--- src/rtl/derandomizer_pkg.sv ---
// -----------------------------------------------------------------------------
// derandomizer_pkg
// Shared constants and helpers for the two-register (x/y) 18-bit sequence
// generator used by the derandomizer and its transmit-side counterpart.
//   X_INIT / Y_INIT   : load values of the x and y registers
//   *_FB_TAPS         : bits XORed to form the new MSB on each advance
//   *_R0/R1_TAPS      : bits XORed (across x and y) to form mask bits 0 / 1
//   state_t           : frame state {IDLE, RUN}
// -----------------------------------------------------------------------------
package derandomizer_pkg;

    localparam int PRS_W = 18;

    localparam logic [PRS_W-1:0] X_INIT = 18'h00001;
    localparam logic [PRS_W-1:0] Y_INIT = 18'h3FFFF;

    // x feedback: x[7] ^ x[0];  y feedback: y[10] ^ y[7] ^ y[5] ^ y[0]
    localparam logic [PRS_W-1:0] X_FB_TAPS = 18'h00081;
    localparam logic [PRS_W-1:0] Y_FB_TAPS = 18'h004A1;

    // mask bit 0: x[0] ^ y[0]
    localparam logic [PRS_W-1:0] X_R0_TAPS = 18'h00001;
    localparam logic [PRS_W-1:0] Y_R0_TAPS = 18'h00001;

    // mask bit 1: x[4,6,15] ^ y[5,6,8..15]
    localparam logic [PRS_W-1:0] X_R1_TAPS = 18'h08050;
    localparam logic [PRS_W-1:0] Y_R1_TAPS = 18'h0FF60;

    typedef enum logic {
        IDLE = 1'b0,
        RUN  = 1'b1
    } state_t;

    // One advance of a right-shifting register whose new MSB is the parity
    // of the tapped bits.
    function automatic logic [PRS_W-1:0] prs_step(input logic [PRS_W-1:0] v,
                                                  input logic [PRS_W-1:0] taps);
        return {^(v & taps), v[PRS_W-1:1]};
    endfunction

    // Two-bit symbol mask for a given generator state.
    function automatic logic [1:0] prs_mask(input logic [PRS_W-1:0] x,
                                            input logic [PRS_W-1:0] y);
        return {(^(x & X_R1_TAPS)) ^ (^(y & Y_R1_TAPS)),
                (^(x & X_R0_TAPS)) ^ (^(y & Y_R0_TAPS))};
    endfunction

endpackage

--- src/rtl/derandomizer_prs_core.sv ---
// -----------------------------------------------------------------------------
// prs_core
// x/y sequence generator with load and advance controls; the mask of the
// current state is presented combinationally.  Usable unchanged on the
// transmit side.
// Ports:
//   clk, rst_n : clock, asynchronous active-low reset (forces load values)
//   load       : return to the load state
//   advance    : step the generator one symbol
//                (load && advance -> state one step past the load state)
//   r[1:0]     : mask for the current state
// -----------------------------------------------------------------------------
module prs_core
    import derandomizer_pkg::*;
(
    input  logic       clk,
    input  logic       rst_n,
    input  logic       load,
    input  logic       advance,
    output logic [1:0] r
);

    logic [PRS_W-1:0] x_reg;
    logic [PRS_W-1:0] y_reg;

    always_ff @(posedge clk or negedge rst_n) begin
        if (!rst_n) begin
            x_reg <= X_INIT;
            y_reg <= Y_INIT;
        end else if (load && advance) begin
            // Frame start: the k=0 symbol used the load-state mask, so the
            // register goes straight to the k=1 state.
            x_reg <= prs_step(X_INIT, X_FB_TAPS);
            y_reg <= prs_step(Y_INIT, Y_FB_TAPS);
        end else if (load) begin
            x_reg <= X_INIT;
            y_reg <= Y_INIT;
        end else if (advance) begin
            x_reg <= prs_step(x_reg, X_FB_TAPS);
            y_reg <= prs_step(y_reg, Y_FB_TAPS);
        end
    end

    assign r = prs_mask(x_reg, y_reg);

endmodule

--- src/rtl/derandomizer.sv ---
// -----------------------------------------------------------------------------
// derandomizer
// Removes the x/y sequence mask from a framed stream of 2-bit symbols.
// One output register, one cycle of latency, full-throughput handshakes.
// Optional feature macro: DERANDOMIZER_LEN_CHECK_EN (enables o_sof_err).
// Parameters:
//   FRAME_SYMS : frame length in symbols (2..65535)
// Ports:
//   i_clk, i_rst_n    : clock, asynchronous active-low reset
//   i_valid / o_ready : upstream handshake; i_sof marks frame symbol 0
//   i_sym[1:0]        : randomized input symbol
//   o_valid / i_ready : downstream handshake
//   o_sym[1:0]        : derandomized symbol
//   o_sof / o_eof     : first / last symbol of an output frame
//   o_sof_err         : one-cycle pulse when a frame restarts mid-frame
// -----------------------------------------------------------------------------
module derandomizer
    import derandomizer_pkg::*;
#(
    parameter int FRAME_SYMS = 1024
) (
    input  logic       i_clk,
    input  logic       i_rst_n,
    input  logic       i_valid,
    output logic       o_ready,
    input  logic       i_sof,
    input  logic [1:0] i_sym,
    output logic       o_valid,
    input  logic       i_ready,
    output logic [1:0] o_sym,
    output logic       o_sof,
    output logic       o_eof,
    output logic       o_sof_err
);

    localparam logic [15:0] LAST_K = 16'(FRAME_SYMS - 1);
    localparam logic [1:0]  R_LOAD = prs_mask(X_INIT, Y_INIT);

    state_t      state_reg, state_next;
    logic [15:0] count_reg, count_next;

    logic       o_valid_reg;
    logic [1:0] o_sym_reg, sym_next;
    logic       o_sof_reg, sof_next;
    logic       o_eof_reg, eof_next;
    logic       emit;

    logic       accept;
    logic       prs_load;
    logic       prs_advance;
    logic [1:0] r;

    // Output register is free when empty or being drained this cycle.
    assign o_ready = !o_valid_reg || i_ready;
    assign accept  = i_valid && o_ready;

    prs_core u_prs (
        .clk     (i_clk),
        .rst_n   (i_rst_n),
        .load    (prs_load),
        .advance (prs_advance),
        .r       (r)
    );

    always_comb begin
        state_next  = state_reg;
        count_next  = count_reg;
        prs_load    = 1'b0;
        prs_advance = 1'b0;
        emit        = 1'b0;
        sym_next    = o_sym_reg;
        sof_next    = o_sof_reg;
        eof_next    = o_eof_reg;
        if (accept) begin
            if (i_sof) begin
                // Frame start (also a restart from RUN): k=0 uses the load
                // state mask regardless of where the generator is. Since
                // FRAME_SYMS >= 2, symbol 0 is never the last one.
                emit        = 1'b1;
                sym_next    = i_sym ^ R_LOAD;
                sof_next    = 1'b1;
                eof_next    = 1'b0;
                prs_load    = 1'b1;
                prs_advance = 1'b1;
                count_next  = 16'd1;
                state_next  = RUN;
            end else if (state_reg == RUN) begin
                emit     = 1'b1;
                sym_next = i_sym ^ r;
                sof_next = 1'b0;
                eof_next = (count_reg == LAST_K);
                if (count_reg == LAST_K) begin
                    prs_load   = 1'b1;
                    count_next = 16'd0;
                    state_next = IDLE;
                end else begin
                    prs_advance = 1'b1;
                    count_next  = count_reg + 16'd1;
                end
            end
            // IDLE without i_sof: symbol is accepted and dropped.
        end
    end

    always_ff @(posedge i_clk or negedge i_rst_n) begin
        if (!i_rst_n) begin
            state_reg   <= IDLE;
            count_reg   <= 16'd0;
            o_valid_reg <= 1'b0;
            o_sym_reg   <= 2'b00;
            o_sof_reg   <= 1'b0;
            o_eof_reg   <= 1'b0;
        end else begin
            state_reg <= state_next;
            count_reg <= count_next;
            if (o_ready) begin
                o_valid_reg <= emit;
                if (emit) begin
                    o_sym_reg <= sym_next;
                    o_sof_reg <= sof_next;
                    o_eof_reg <= eof_next;
                end
            end
        end
    end

    assign o_valid = o_valid_reg;
    assign o_sym   = o_sym_reg;
    assign o_sof   = o_sof_reg;
    assign o_eof   = o_eof_reg;

`ifdef DERANDOMIZER_LEN_CHECK_EN
    logic sof_err_reg;

    // Registered with the restart symbol, so it lines up with its o_valid
    // on the first cycle that symbol is presented.
    always_ff @(posedge i_clk or negedge i_rst_n) begin
        if (!i_rst_n) begin
            sof_err_reg <= 1'b0;
        end else begin
            sof_err_reg <= accept && i_sof && (state_reg == RUN);
        end
    end

    assign o_sof_err = sof_err_reg;
`else
    assign o_sof_err = 1'b0;
`endif

endmodule

--- config.mk ---
export PLATFORM = ihp-sg13g2
export DESIGN_NAME = derandomizer
export DESIGN_NICKNAME = d
export VERILOG_FILES = /design/src/rtl/derandomizer_pkg.sv /design/src/rtl/derandomizer_prs_core.sv /design/src/rtl/derandomizer.sv
export SDC_FILE = /design/constraint.sdc
export NUM_CORES = 1
export LEC_CHECK = 0
export BUFFER_PORTS_ARGS = -buffer_cell sg13g2_buf_2
export CAP_MARGIN = 15
export CORE_MARGIN = 25
export CORE_UTILIZATION = 53
export CTS_CLUSTER_DIAMETER = 150
export DETAILED_ROUTE_END_ITERATION = 10
export GPL_TIMING_DRIVEN = 0
export PLACE_DENSITY = 0.79
export SETUP_SLACK_MARGIN = 0.5
export SLEW_MARGIN = 40
export SYNTH_ARGS = -nofsm -noshare
export SYNTH_HDL_FRONTEND = slang
export SYNTH_SLANG_ARGS = --single-unit
--- constraint.sdc ---
create_clock -name i_clk -period 1.4 [get_ports i_clk]
set_input_delay 0.35 -clock i_clk [delete_from_list [all_inputs] [get_ports i_clk]]
set_output_delay 0.35 -clock i_clk [all_outputs]
set_load 0.02 [all_outputs]
# ---- After elaboration in Yosys (flattened, before gate mapping)
# Index checks and enable logic that the tools add are counted.
dict set report totals {
  elab_cells 53
  in_bits 7
  ff_bits 58
  out_inout_bits 7
}
dict set report classes {
  n_eq_ne 1
  n_mux 26
  bitwise_logic 3
  n_reduce_logical 14
  n_addsub 1
}
# cell count
set op_table {}
lappend op_table {{2-to-1 mux 18 bit} 6}
lappend op_table {{parity 18 bit} 6}
lappend op_table {{2-to-1 mux 16 bit} 3}
lappend op_table {{adder 16 x 1 -> 16 bit, second input constant} 1}
lappend op_table {{equality test 16 x 10 -> 1 bit, second input constant} 1}
lappend op_table {{2-to-1 mux 1 bit} 15}
lappend op_table {{2-to-1 mux 2 bit} 2}
lappend op_table {{AND reduction 4 bit} 1}
lappend op_table {{nonzero test 3 bit} 1}
lappend op_table {{logical AND 1 bit} 2}
lappend op_table {{AND reduction 2 bit} 1}
lappend op_table {{nonzero test 2 bit} 1}
lappend op_table {{bitwise XOR 1 bit} 2}
lappend op_table {{bitwise XOR 2 bit} 1}
lappend op_table {{zero test 1 bit} 1}
lappend op_table {{logical OR 1 bit} 1}

# ---- Longest topological paths before layout
# Gate-level depths: netlist of the first run.
dict set report depth {
  depth_word 8
  ltp_mapped 8
  ltp_nobuf 6
}

# ---- Hierarchy
# Synthesis of the first run repeated with hierarchy kept, for this count alone.
dict set report unflattened {
  hier_cells 309
  area_unflattened_um2 5345.2
}
# mod instances area_per_inst_um2 seq_area_each_um2 cells_each
set modules_own_cells {}
lappend modules_own_cells {prs_core 1 3001.0 1763.6 172}
lappend modules_own_cells {derandomizer 1 2344.2 1077.8 137}

# ---- Least setup slack after synthesis of the first run
# Ideal clock, no wire load.
dict set report synth_timing {
  kind {input to register}
  from {in i_ready}
  to {reg u_prs.x_reg[5]}
  setup_time_ps 127
  path_buffers 2
  slack_ps 31
  path_stages 8
  arrival_ps 1242
  required_ps 1273
  path_cell_list {nand2b_2 > and2_1 > buf_2 > nand2_2 > nor2_2 > nand2_2 > buf_8 > o21ai_1}
}
dict set report synth_between {
  elab_chain_cells 5
  word_cells_on_any_way 8
  classes_between {mux (4); reduce/logical (4)}
}
# element line_no
set synth_lines {}
lappend synth_lines {{start, declared} derandomizer.sv:29} ;# input logic i_ready,
lappend synth_lines {{logical OR 1 bit (*)} derandomizer.sv:54} ;# assign o_ready = !o_valid_reg || i_ready;
lappend synth_lines {{logical AND 1 bit (*)} derandomizer.sv:55} ;# assign accept = i_valid && o_ready;
lappend synth_lines {{2-to-1 mux 1 bit} derandomizer.sv:74} ;# if (accept) begin
lappend synth_lines {{2-to-1 mux 18 bit or logical AND 1 bit (tied branches)} {derandomizer_prs_core.sv:35, derandomizer_prs_core.sv:30}}
lappend synth_lines {{2-to-1 mux 18 bit or nonzero test 3 bit (tied branches)} -}
lappend synth_lines {{end signal, assigned} derandomizer_prs_core.sv:33} ;# x_reg <= prs_step(X_INIT, X_FB_TAPS);
lappend synth_lines {{end signal, assigned} derandomizer_prs_core.sv:39} ;# x_reg <= prs_step(x_reg, X_FB_TAPS);
lappend synth_lines {{end, declared} derandomizer_prs_core.sv:23} ;# logic [PRS_W-1:0] x_reg;
# Every way passes the cells marked *; elsewhere a longest branch is shown, timed or not.
# A chain may end at the register's enable or synchronous reset.

# ---- Worst setup path after layout of the first run
dict set report layout_timing {
  from {reg count_reg[0]}
  to {reg u_prs.x_reg[0]}
}
dict set report layout_between {
  elab_chain_cells 7
  word_cells_on_any_way 13
  classes_between {eq/ne (1); mux (10); reduce/logical (2)}
}
# element line_no
set layout_lines {}
lappend layout_lines {{start, declared} derandomizer.sv:40} ;# logic [15:0] count_reg, count_next;
lappend layout_lines {{start signal, assigned} derandomizer.sv:115} ;# count_reg <= count_next;
lappend layout_lines {{equality test 16 x 10 -> 1 bit (*)} derandomizer.sv:92} ;# if (count_reg == LAST_K) begin
lappend layout_lines {{2-to-1 mux 1 bit} derandomizer.sv:92}
lappend layout_lines {{2-to-1 mux 1 bit} derandomizer.sv:87} ;# end else if (state_reg == RUN) begin
lappend layout_lines {{2-to-1 mux 1 bit} derandomizer.sv:75} ;# if (i_sof) begin
lappend layout_lines {{2-to-1 mux 1 bit} derandomizer.sv:74}
lappend layout_lines {{2-to-1 mux 18 bit or logical AND 1 bit (tied branches)} {derandomizer_prs_core.sv:35, derandomizer_prs_core.sv:30}}
lappend layout_lines {{2-to-1 mux 18 bit or nonzero test 3 bit (tied branches)} -}
# Marks and branches as above.

==> summary.json, run 1 <==
{
  "global_route": {
    "grt.overflow.total": 0,
    "grt_max_degree": 17,
    "via_count_of_the_first_global_routing_pass": 2419,
    "grtUsageTotal": 0.0716,
    "grt_antenna_before_repair": 0,
    "grt_pass1_wl_mm": 16.7
  },
  "power": {
    "clock_power_share": 0.331,
    "p_sw_frac": 0.194,
    "internal_power_uw": 3650,
    "total_switching_power_uw": 881,
    "leakagePower_uw": 0.182,
    "ir_drop_mv": 8.65,
    "post-layout-total-power_uw": 4530,
    "power.share.combinational": 0.133,
    "power_per_cell_area_mw_per_mm2": 656,
    "seqPwrFrac": 0.536
  },
  "routing": {
    "drt.antenna.violating_nets": 0,
    "route.vias.total": 2543,
    "routed_wl_mm": 12.3,
    "first_pass_iters": 4,
    "first_iter_violations": 321,
    "wl_metal3_mm": 4.79,
    "post_drt_via_cell_ratio": 6.55,
    "drcViolationCount": 0,
    "drt-metal2-wl_mm": 6.10,
    "route.top_layer_used": "Metal5",
    "metal4WireLength_mm": 1.38,
    "routedWlPerCell_um": 31.8
  },
  "timing": {
    "number_of_endpoints_failing_setup_at_the_final_stage": 1,
    "whs_ns": 0.254,
    "setup_slack_ns": -0.0160,
    "max_slew.worst_pin.slew_ns": 0.256,
    "rsz0062_at_grt": "yes",
    "timing.max_slew.rel_slack": 0.898,
    "fanout_violations": 1,
    "final_hold_viol_count": 0,
    "finalCriticalPeriod_ns": 1.42,
    "drv_slew": 0,
    "post-route-period-util": 1.01,
    "final.setup_skew_ns": 0.00853,
    "fmaxAchievable_mhz": 706
  },
  "critical_path": {
    "path_max_fanout": 5,
    "crit_chain": "and4_1 > nand4_1 > buf_2 > or4_1 > buf_8 > buf_16 > buf_16 > buf_1 > nand2b_1 > a22oi_1",
    "startpoint": "count_reg[0]",
    "r2r_start": "count_reg[0]",
    "worst-path-buf-inv": 5,
    "cp_slowest_stage_delay_ns": 0.21,
    "end_kind": "flip-flop",
    "timing.setup.critical_path_class": "reg -> reg",
    "timing.critical_path.slowest_stage_cell": "or4_1",
    "cp.arrival_ns": 1.62,
    "critical-path-top-delay-family": "simple AND/OR/NAND/NOR gates",
    "crit_top_cell": "buf_16",
    "setup.worst_path.start_class": "flip-flop",
    "worst_ep_required_time_ns": 1.60
  },
  "yosys": {
    "synthesis.yosys.warnings": 1,
    "syn-num-nets": 271,
    "ys_top_cells_by_count": "dfrbpq_1, o21ai_1, nand2_1",
    "post-synth-top-area-fraction": 0.592,
    "synth_cells": 264,
    "synth_largest_area_cell": "dfrbpq_1",
    "synth-seq-area-share": 0.592,
    "postSynthAreaPerCell_um2": 18.2,
    "yosysMostFrequentCell": "dfrbpq_1",
    "number_of_synthesized_register_bits": 58,
    "synth_area_mm2": 0.00480,
    "yosys_most_used_dff": "dfrbpq_1",
    "yosys.cell_types.count": 28,
    "synth.top_cells.by_area": "dfrbpq_1, o21ai_1, xnor2_1, nand3_1, nand2_1"
  },
  "floorplanning": {
    "die-width_um": 145,
    "floorplan.initialDensity": 0.560,
    "row_count": 24,
    "core_mm2": 0.00858,
    "tapcell.inserted": 0,
    "design.portCount": 14,
    "fp.dieH_um": 145,
    "die_area_mm2": 0.0211
  },
  "clock_network": {
    "clock_tree_from_tritoncts": "built",
    "cts_max_path_buffers": 2,
    "clock_latency_ns": 0.34,
    "cts-buffers-inserted": 17,
    "clock_sink_count": 58,
    "clk_pin_slew_worst_paths_ns": 0.03,
    "post_cts_hold_buffer_count": 0,
    "cts_htree_levels": 4,
    "ctsRootBufferMaster": "buf_4"
  },
  "placement": {
    "half_perimeter_wire_length_after_detailed_placement_mm": 5.81,
    "placed_cells": 298,
    "gp_routability_congestion": 0.475,
    "placement.io_buffers": 11,
    "post-place-ws_ns": -0.364
  },
  "finish": {
    "diodes": 0,
    "final_cells": 388,
    "syn2layout_area_growth_pct": 44.0,
    "final_layout_size_suffix_gt1_frac": 0.291,
    "finalNetCount": 382
  },
  "hold_path": {
    "hold_class": "in -> reg",
    "min_delay_startpoint": "i_sym[0]"
  },
  "run_status": {
    "status": "complete, but fails checks",
    "failed_checks": "max-fanout violations, negative setup slack"
  },
  "flow_run": {
    "maxCapViolCount": 0
  }
}
==> logic make-up (layout without fill, tap and decap cells) <==
family | Yosys count | in the layout | synth area share
other | 1 | 1 | 0.00151
flip-flops | 58 | 58 | 0.592
buffers and inverters | 33 | 157 | 0.0510
AND/OR/NAND/NOR | 96 | 96 | 0.175
AO/OA/AOI/OAI | 45 | 45 | 0.0865
XOR/XNOR | 31 | 31 | 0.0937
==> final timing paths <==
path                              endpoint  slack (ns)  cells past startpoint
max                         u_prs.x_reg[0]       -0.02                     10
min                               o_sym[0]        0.25                      3
max reg2reg                 u_prs.x_reg[0]       -0.02                     10
min reg2reg                u_prs.y_reg[16]        0.29                      2
max in group asynchronous  u_prs.y_reg[16]        0.57                      4
min in group asynchronous   u_prs.x_reg[6]        0.36                      2
==> layer usage <==
| metal | track usage | vias up |
|---|---|---|
| Metal1 | - | 1164 |
| Metal2 | 0.192 | 1210 |
| Metal3 | 0.0971 | 159 |
| Metal4 | 0.00916 | 10 |
| Metal5 | 0 | - |
==> final cells by class <==
class | count | area (um^2)
tie | 1 | 7.26
timing repair buffer | 92 | 1320
sequential | 58 | 2870
buffer | 15 | 348
clock inverter | 6 | 32.7
inverter | 18 | 98.0
fill | 268 | 1660
multi-input combinational | 172 | 1780
clock buffer | 26 | 457
==> worst min-delay path, cell delays in order <==
cell     delay [ns]
buf_2          0.06
xnor2_1        0.07
o21ai_1        0.07
==> through the flow <==
| stage | util | TNS (ns) | cell area (um^2) |
|---|---|---|---|
| after floorplan | - | 0 | 4970 |
| after CTS | 0.761 | 0 | 6530 |
| final | 0.806 | -0.0160 | 6910 |
| after global routing | 0.806 | -0.232 | 6910 |
| after global placement | 0.591 | -4.55 | 5070 |
| after detailed placement | 0.610 | -11.13 | 5230 |
==> power groups by stage <==
stage / Sequential [uW] / Combinational (uW) / Clock (uW)
after detailed placement: 2450 / 305 / 0
after global routing: 2440 / 638 / 1600
final: 2430 / 601 / 1500
after CTS: 2420 / 484 / 1460
after global placement: 2450 / 283 / 0
after floorplan: 2450 / 182 / 0
==> placed cells by master, fill, tap and decap left out, types with 12 or more instances in the layout <==
cell type,instances
dfrbpq_2,15
xnor2_1,19
nand2_1,25
o21ai_1,40
buf_2,17
nand3_1,24
buf_1,57
buf_8,40
xor2_1,12
dfrbpq_1,43
inv_1,24
==> repair_timing <==
action                                  4_1_cts  5_1_grt
setup buffers                                40       18
hold endpoints to repair                      0        0
pin swaps                                    28       26
endpoints found under the setup margin       72       64
gates resized for setup                      73       32
(Power assumes the default switching activity.)
==> run 2: changes to the inputs <==
- CTS_BUF_LIST: unset -> sg13g2_buf_16
==> run 2 against run 1 <==
The run ends with max-fanout violations unresolved. Critical path depth shrank 1. Register-to-register slack gained 0.02 ns. Power grew 22%. Worst hold slack gained 0.041 ns. Wire length grew 10%. Fmax grew 1.3%. Core utilization grew 6.7 points. Die area is the same. Clock power grew 65%. Clock skew shrank 0.0028 ns.
==> summary.json, run 2 (synthesized netlist as in run 1, its figures left out) <==
{
  "critical_path": {
    "worst_ep_required_time": {"value": 1.48, "unit": "ns", "change": "-0.12 ns"},
    "worst-path-buf-inv": {"value": 4, "change": "-1"},
    "end_kind": "flip-flop",
    "r2r_start": "count_reg[8]",
    "cp_slowest_stage_delay": {"value": 0.23, "unit": "ns", "change": "+0.02 ns"},
    "cp.arrival": {"value": 1.48, "unit": "ns", "change": "-0.14 ns"},
    "timing.setup.critical_path_class": "reg -> reg",
    "setup.worst_path.start_class": "flip-flop",
    "path_max_fanout": {"value": 4, "change": "-1"},
    "startpoint": "count_reg[8]",
    "crit_top_cell": "buf_16",
    "critical-path-top-delay-family": "simple AND/OR/NAND/NOR gates",
    "timing.critical_path.slowest_stage_cell": "or4_1",
    "crit_chain": "and4_1 > nand4_1 > or4_1 > buf_8 > buf_16 > buf_16 > buf_16 > nand3_1 > o21ai_1"
  },
  "clock_network": {
    "post_cts_hold_buffer_count": {"value": 0, "change": "unchanged"},
    "cts_htree_levels": {"value": 4, "change": "unchanged"},
    "clk_pin_slew_worst_paths": {"value": 0.02, "unit": "ns", "change": "about the same"},
    "clock_tree_from_tritoncts": "built",
    "clock_sink_count": {"value": 58, "change": "unchanged"},
    "cts-buffers-inserted": {"value": 17, "change": "unchanged"},
    "ctsRootBufferMaster": "buf_16",
    "cts_max_path_buffers": {"value": 2, "change": "unchanged"},
    "clock_latency": {"value": 0.21, "unit": "ns", "change": "-0.13 ns"}
  },
  "floorplanning": {
    "row_count": {"value": 24, "change": "unchanged"},
    "die_area": {"value": 0.0211, "unit": "mm^2", "change": "unchanged"},
    "floorplan.initialDensity": {"value": 0.560, "change": "unchanged"},
    "fp.dieH": {"value": 145, "unit": "um", "change": "unchanged"},
    "design.portCount": {"value": 14, "change": "unchanged"},
    "die-width": {"value": 145, "unit": "um", "change": "unchanged"},
    "tapcell.inserted": {"value": 0, "change": "unchanged"},
    "core": {"value": 0.00858, "unit": "mm^2", "change": "unchanged"}
  },
  "global_route": {
    "grt.overflow.total": {"value": 0, "change": "unchanged"},
    "grt_max_degree": {"value": 17, "change": "unchanged"},
    "grtUsageTotal": {"value": 0.0795, "change": "+0.00792"},
    "grt_antenna_before_repair": {"value": 0, "change": "unchanged"},
    "via_count_of_the_first_global_routing_pass": {"value": 2506, "change": "+3.6%"},
    "grt_pass1_wl": {"value": 18.2, "unit": "mm", "change": "+8.9%"}
  },
  "timing": {
    "fmaxAchievable": {"value": 716, "unit": "MHz", "change": "+1.3%"},
    "final_hold_viol_count": {"value": 0, "change": "unchanged"},
    "finalCriticalPeriod": {"value": 1.40, "unit": "ns", "change": "-0.0186 ns"},
    "final.setup_skew": {"value": 0.00572, "unit": "ns", "change": "-0.00281 ns"},
    "rsz0062_at_grt": "yes",
    "number_of_endpoints_failing_setup_at_the_final_stage": {"value": 0, "change": "-1"},
    "max_slew.worst_pin.slew": {"value": 0.269, "unit": "ns", "change": "+0.0129 ns"},
    "timing.max_slew.rel_slack": {"value": 0.893, "change": "-0.00515"},
    "fanout_violations": {"value": 1, "change": "unchanged"},
    "post-route-period-util": {"value": 0.998, "change": "-0.0133"},
    "setup_slack": {"value": 0.00260, "unit": "ns", "change": "+0.0186 ns"},
    "whs": {"value": 0.295, "unit": "ns", "change": "+0.0409 ns"},
    "drv_slew": {"value": 0, "change": "unchanged"}
  },
  "routing": {
    "drcViolationCount": {"value": 0, "change": "unchanged"},
    "drt.antenna.violating_nets": {"value": 0, "change": "unchanged"},
    "route.vias.total": {"value": 2697, "change": "+6.1%"},
    "first_iter_violations": {"value": 317, "change": "-1.2%"},
    "routed_wl": {"value": 13.6, "unit": "mm", "change": "+10%"},
    "first_pass_iters": {"value": 5, "change": "+1"},
    "routedWlPerCell": {"value": 35.8, "unit": "um", "change": "+12%"},
    "post_drt_via_cell_ratio": {"value": 7.08, "change": "+8.0%"}
  },
  "finish": {
    "syn2layout_area_growth_pct": 56.0,
    "diodes": {"value": 0, "change": "unchanged"},
    "final_cells": {"value": 381, "change": "-1.8%"},
    "final_layout_size_suffix_gt1_frac": {"value": 0.312, "change": "+0.0211"},
    "final_cell_mix": "dfrbpq_1, o21ai_1, buf_1",
    "final_common_cell": "dfrbpq_1",
    "fillerInstances": {"value": 188, "change": "-30%"},
    "finalNetCount": {"value": 375, "change": "-1.8%"}
  },
  "hold_path": {
    "hold_class": "reg -> reg",
    "min_delay_startpoint": "u_prs.x_reg[13]"
  },
  "power": {
    "power.share.combinational": {"value": 0.106, "change": "-0.027"},
    "seqPwrFrac": {"value": 0.445, "change": "-0.091"},
    "internal_power": {"value": 4490, "unit": "uW", "change": "+23%"},
    "ir_drop": {"value": 6.53, "unit": "mV", "change": "-25%"},
    "p_sw_frac": {"value": 0.186, "change": "-0.00810"},
    "leakagePower": {"value": 0.173, "unit": "uW", "change": "-5.3%"},
    "clock_power_share": {"value": 0.449, "change": "+0.118"},
    "total_switching_power": {"value": 1030, "unit": "uW", "change": "+17%"},
    "power_per_cell_area": {"value": 736, "unit": "mW/mm^2", "change": "+12%"}
  },
  "placement": {
    "gp_routability_congestion": {"value": 0.475, "change": "unchanged"},
    "placement.io_buffers": {"value": 11, "change": "unchanged"},
    "post-place-ws": {"value": -0.364, "unit": "ns", "change": "unchanged"},
    "placed_cells": {"value": 298, "change": "unchanged"},
    "half_perimeter_wire_length_after_detailed_placement": {"value": 5.81, "unit": "mm", "change": "unchanged"}
  },
  "flow_run": {
    "maxCapViolCount": {"value": 0, "change": "unchanged"}
  },
  "run_status": {
    "failed_checks": "max-fanout violations",
    "status": "complete, but fails checks"
  }
}
## run 2: cell type report
cell class	instances	area, um^2	area share
Multi-Input combinational cell	172	1790	0.240
Inverter	18	98.0	0.0131
Sequential cell	58	2870	0.383
Timing Repair Buffer	85	1480	0.198
Tie cell	1	7.26	0.000969
Clock buffer	17	771	0.103
Buffer	15	386	0.0516
Clock inverter	15	81.6	0.0109
## run 2: per-layer routing
layer,up-vias,wire [um],global-route usage
Metal3,233,5230,0.109
Metal1,1154,-,-
Metal4,16,1920,0.0119
Metal5,-,68,0
Metal2,1294,6400,0.210
## run 2: final timing paths
path,endpoint,slack [ns],cells after the start
min in group asynchronous,u_prs.x_reg[6],0.49,2
hold / removal,u_prs.x_reg[13],0.29,2
setup reg to reg,u_prs.x_reg[14],0.003,9
setup / recovery,u_prs.x_reg[14],0.003,9
max in group asynchronous,u_prs.y_reg[6],0.55,4
hold reg to reg,u_prs.x_reg[13],0.29,2
## run 2: what timing repair did
item                       in CTS  in global routing
hold endpoints to repair        0                  0
resized for setup              83                 40
pin swaps                      26                 28
setup endpoints to repair      67                 70
setup buffers                  39                 12
## run 2: power by group through the flow
stage / Combinational (uW) / Clock [uW] / Sequential, uW
after floorplan: 182 / 0 / 2450
after CTS: 469 / 2440 / 2430
after global placement: 283 / 0 / 2450
final: 584 / 2480 / 2450
after global routing: 615 / 2580 / 2460
after detailed placement: 305 / 0 / 2450
## run 2: worst reg2reg max path, delay by kind of cell, from the launching register on
| kind | cells | stage delay (ns) |
|---|---|---|
| AO/OA/AOI/OAI | 1 | 0.07 |
| buffers and inverters | 4 | 0.32 |
| flip-flops | 1 | 0.20 |
| AND/OR/NAND/NOR | 4 | 0.68 |
## run 2: stage by stage
step	power [uW]	TNS [ns]	util	area, um^2
2_1_floorplan	2640	0	-	4970
3_3_place_gp	2730	-4.55	0.591	5070
3_5_place_dp	2760	-11.13	0.610	5230
4_1_cts	5340	0	0.821	7050
5_1_grt	5650	-0.837	0.873	7490
6_report	5510	0	0.873	7490
==> run 3: changes to the inputs <==
- MAX_ROUTING_LAYER: unset -> Metal4
==> run 3 against run 2 <==
The run ends with max-fanout violations, negative setup slack unresolved. Non-clock buffer count is the same. First-iteration DRC count grew 10%. Via count shrank 2.6%. Global-route usage grew 3.1 points. Clock skew is essentially flat. Register-to-register slack lost 0.03 ns. Core utilization shrank 0.19 points. Cell count is the same. Critical path depth shrank 1. Sequential power is essentially flat. Combinational power shrank 3%. Largest cell class unchanged. Largest power group unchanged.
==> summary.json, run 3 (synthesized netlist as in run 1, its figures left out) <==
{
  "finish": {
    "final_cell_mix": "dfrbpq_1, o21ai_1, buf_1",
    "finalNetCount": {"value": 375, "change": "unchanged"},
    "final_common_cell": "dfrbpq_1",
    "syn2layout_area_growth_pct": 55.6,
    "diodes": {"value": 0, "change": "unchanged"},
    "final_layout_size_suffix_gt1_frac": {"value": 0.310, "change": "-0.00262"},
    "final_util": {"value": 0.871, "change": "-0.00190"}
  },
  "power": {
    "power_per_cell_area": {"value": 737, "unit": "mW/mm^2", "change": "about the same"},
    "clock_power_share": {"value": 0.451, "change": "+0.002"},
    "total_switching_power": {"value": 1030, "unit": "uW", "change": "+0.59%"},
    "power.share.combinational": {"value": 0.103, "change": "-0.003"},
    "internal_power": {"value": 4470, "unit": "uW", "change": "-0.37%"},
    "seqPwrFrac": {"value": 0.445, "change": "about the same"},
    "ir_drop": {"value": 9.16, "unit": "mV", "change": "+40%"},
    "leakagePower": {"value": 0.169, "unit": "uW", "change": "-1.9%"},
    "p_sw_frac": {"value": 0.188, "change": "+0.00146"}
  },
  "timing": {
    "drv_slew": {"value": 0, "change": "unchanged"},
    "fanout_violations": {"value": 1, "change": "unchanged"},
    "max_slew.worst_pin.slew": {"value": 0.271, "unit": "ns", "change": "+0.00260 ns"},
    "setup_slack": {"value": -0.0302, "unit": "ns", "change": "-0.0328 ns"},
    "whs": {"value": 0.296, "unit": "ns", "change": "+0.00154 ns"},
    "finalCriticalPeriod": {"value": 1.43, "unit": "ns", "change": "+0.0328 ns"},
    "rsz0062_at_grt": "yes",
    "post-route-period-util": {"value": 1.02, "change": "+0.0234"},
    "number_of_endpoints_failing_setup_at_the_final_stage": {"value": 11, "change": "+11"},
    "timing.max_slew.rel_slack": {"value": 0.892, "change": "-0.00104"},
    "fmaxAchievable": {"value": 699, "unit": "MHz", "change": "-2.3%"},
    "final.setup_skew": {"value": 0.00591, "unit": "ns", "change": "+0.000184 ns"},
    "final_hold_viol_count": {"value": 0, "change": "unchanged"}
  },
  "floorplanning": {
    "design.portCount": {"value": 14, "change": "unchanged"},
    "die_area": {"value": 0.0211, "unit": "mm^2", "change": "unchanged"},
    "core": {"value": 0.00858, "unit": "mm^2", "change": "unchanged"},
    "fp.dieH": {"value": 145, "unit": "um", "change": "unchanged"},
    "tapcell.inserted": {"value": 0, "change": "unchanged"},
    "floorplan.initialDensity": {"value": 0.560, "change": "unchanged"},
    "row_count": {"value": 24, "change": "unchanged"},
    "die-width": {"value": 145, "unit": "um", "change": "unchanged"}
  },
  "placement": {
    "placement.io_buffers": {"value": 11, "change": "unchanged"},
    "half_perimeter_wire_length_after_detailed_placement": {"value": 5.81, "unit": "mm", "change": "unchanged"},
    "post-place-ws": {"value": -0.364, "unit": "ns", "change": "unchanged"},
    "gp_routability_congestion": {"value": 0.582, "change": "+23%"}
  },
  "routing": {
    "routed_wl": {"value": 13.8, "unit": "mm", "change": "+1.5%"},
    "drcViolationCount": {"value": 0, "change": "unchanged"},
    "route.vias.total": {"value": 2626, "change": "-2.6%"},
    "first_pass_iters": {"value": 4, "change": "-1"},
    "routedWlPerCell": {"value": 36.3, "unit": "um", "change": "+1.5%"},
    "first_iter_violations": {"value": 349, "change": "+10%"},
    "drt.antenna.violating_nets": {"value": 0, "change": "unchanged"},
    "post_drt_via_cell_ratio": {"value": 6.89, "change": "-2.6%"}
  },
  "clock_network": {
    "cts_max_path_buffers": {"value": 2, "change": "unchanged"},
    "cts-buffers-inserted": {"value": 17, "change": "unchanged"},
    "post_cts_hold_buffer_count": {"value": 0, "change": "unchanged"},
    "clock_tree_from_tritoncts": "built",
    "clock_sink_count": {"value": 58, "change": "unchanged"},
    "cts_htree_levels": {"value": 4, "change": "unchanged"},
    "clk_pin_slew_worst_paths": {"value": 0.02, "unit": "ns", "change": "about the same"},
    "ctsRootBufferMaster": "buf_16",
    "clock_latency": {"value": 0.21, "unit": "ns", "change": "about the same"}
  },
  "global_route": {
    "grt_max_degree": {"value": 17, "change": "unchanged"},
    "grt.overflow.total": {"value": 0, "change": "unchanged"},
    "grt_pass1_wl": {"value": 18.4, "unit": "mm", "change": "+1.1%"},
    "grtUsageTotal": {"value": 0.111, "change": "+0.0315"},
    "via_count_of_the_first_global_routing_pass": {"value": 2485, "change": "-0.84%"},
    "grt_antenna_before_repair": {"value": 0, "change": "unchanged"}
  },
  "critical_path": {
    "timing.setup.critical_path_class": "reg -> reg",
    "worst_ep_required_time": {"value": 1.49, "unit": "ns", "change": "about the same"},
    "cp.arrival": {"value": 1.52, "unit": "ns", "change": "+0.04 ns"},
    "setup.worst_path.start_class": "flip-flop",
    "path_max_fanout": {"value": 4, "change": "unchanged"},
    "end_kind": "flip-flop"
  },
  "run_status": {
    "status": "complete, but fails checks",
    "failed_checks": "max-fanout violations, negative setup slack"
  },
  "hold_path": {
    "hold_class": "reg -> reg"
  },
  "flow_run": {
    "maxCapViolCount": {"value": 0, "change": "unchanged"}
  }
}
run 3: path summary, 6_finish.rpt:
check                                from              end  slack [ns]  cells past startpoint
max reg2reg                  count_reg[8]        state_reg       -0.03                      8
max                          count_reg[8]        state_reg       -0.03                      8
min reg2reg                u_prs.y_reg[4]   u_prs.y_reg[4]        0.30                      2
min in group asynchronous         i_rst_n   u_prs.x_reg[7]        0.48                      2
max in group asynchronous         i_rst_n  u_prs.y_reg[15]        0.56                      4
min                        u_prs.y_reg[4]   u_prs.y_reg[4]        0.30                      2
run 3: per-stage QoR:
stage                     setup TNS (ns)  instances  total power [uW]  cell area (um^2)
after floorplan                        0        264              2640              4970
after global placement             -4.55        275              2730              5070
after detailed placement          -11.13        298              2760              5230
after CTS                              0        369              5340              7050
after global routing               -1.10        381              5630              7470
final                             -0.142        381              5500              7470
run 3: metal layers:
layer | GRT usage | up-vias | routed length [um]
Metal2 | 0.209 | 1277 | 6960
Metal1 | - | 1150 | -
Metal5 | - | - | 0
Metal3 | 0.111 | 199 | 5410
Metal4 | 0.0126 | 0 | 1460
run 3: layout make-up:
| class | count | area, um^2 |
|---|---|---|
| Inverter | 18 | 98.0 |
| Multi-Input combinational cell | 172 | 1790 |
| Buffer | 15 | 386 |
| Tie cell | 1 | 7.26 |
| Clock inverter | 15 | 81.6 |
| Fill cell | 209 | 1110 |
| Sequential cell | 58 | 2870 |
| Timing Repair Buffer | 85 | 1470 |
| Clock buffer | 17 | 771 |
run 3: power by group through the flow:
stage	logic [uW]	registers [uW]	clock network [uW]
final	569	2450	2480
after global routing	597	2460	2580
after CTS	469	2430	2440
after detailed placement	305	2450	0
after global placement	283	2450	0
after floorplan	182	2450	0
run 3: critical path: stages, from the launching register on:
cell and delay (ns):
dfrbpq_2 0.20, and4_1 0.22, nand4_1 0.19, or4_1 0.23
buf_8 0.10, buf_16 0.08, buf_16 0.07, o21ai_1 0.12
nand2b_1 0.09
run 3: repair_timing:
item / CTS / global route
pin swaps: 26 / 28
endpoints found under the setup margin: 67 / 69
gates resized for setup: 83 / 38
setup buffers: 39 / 12
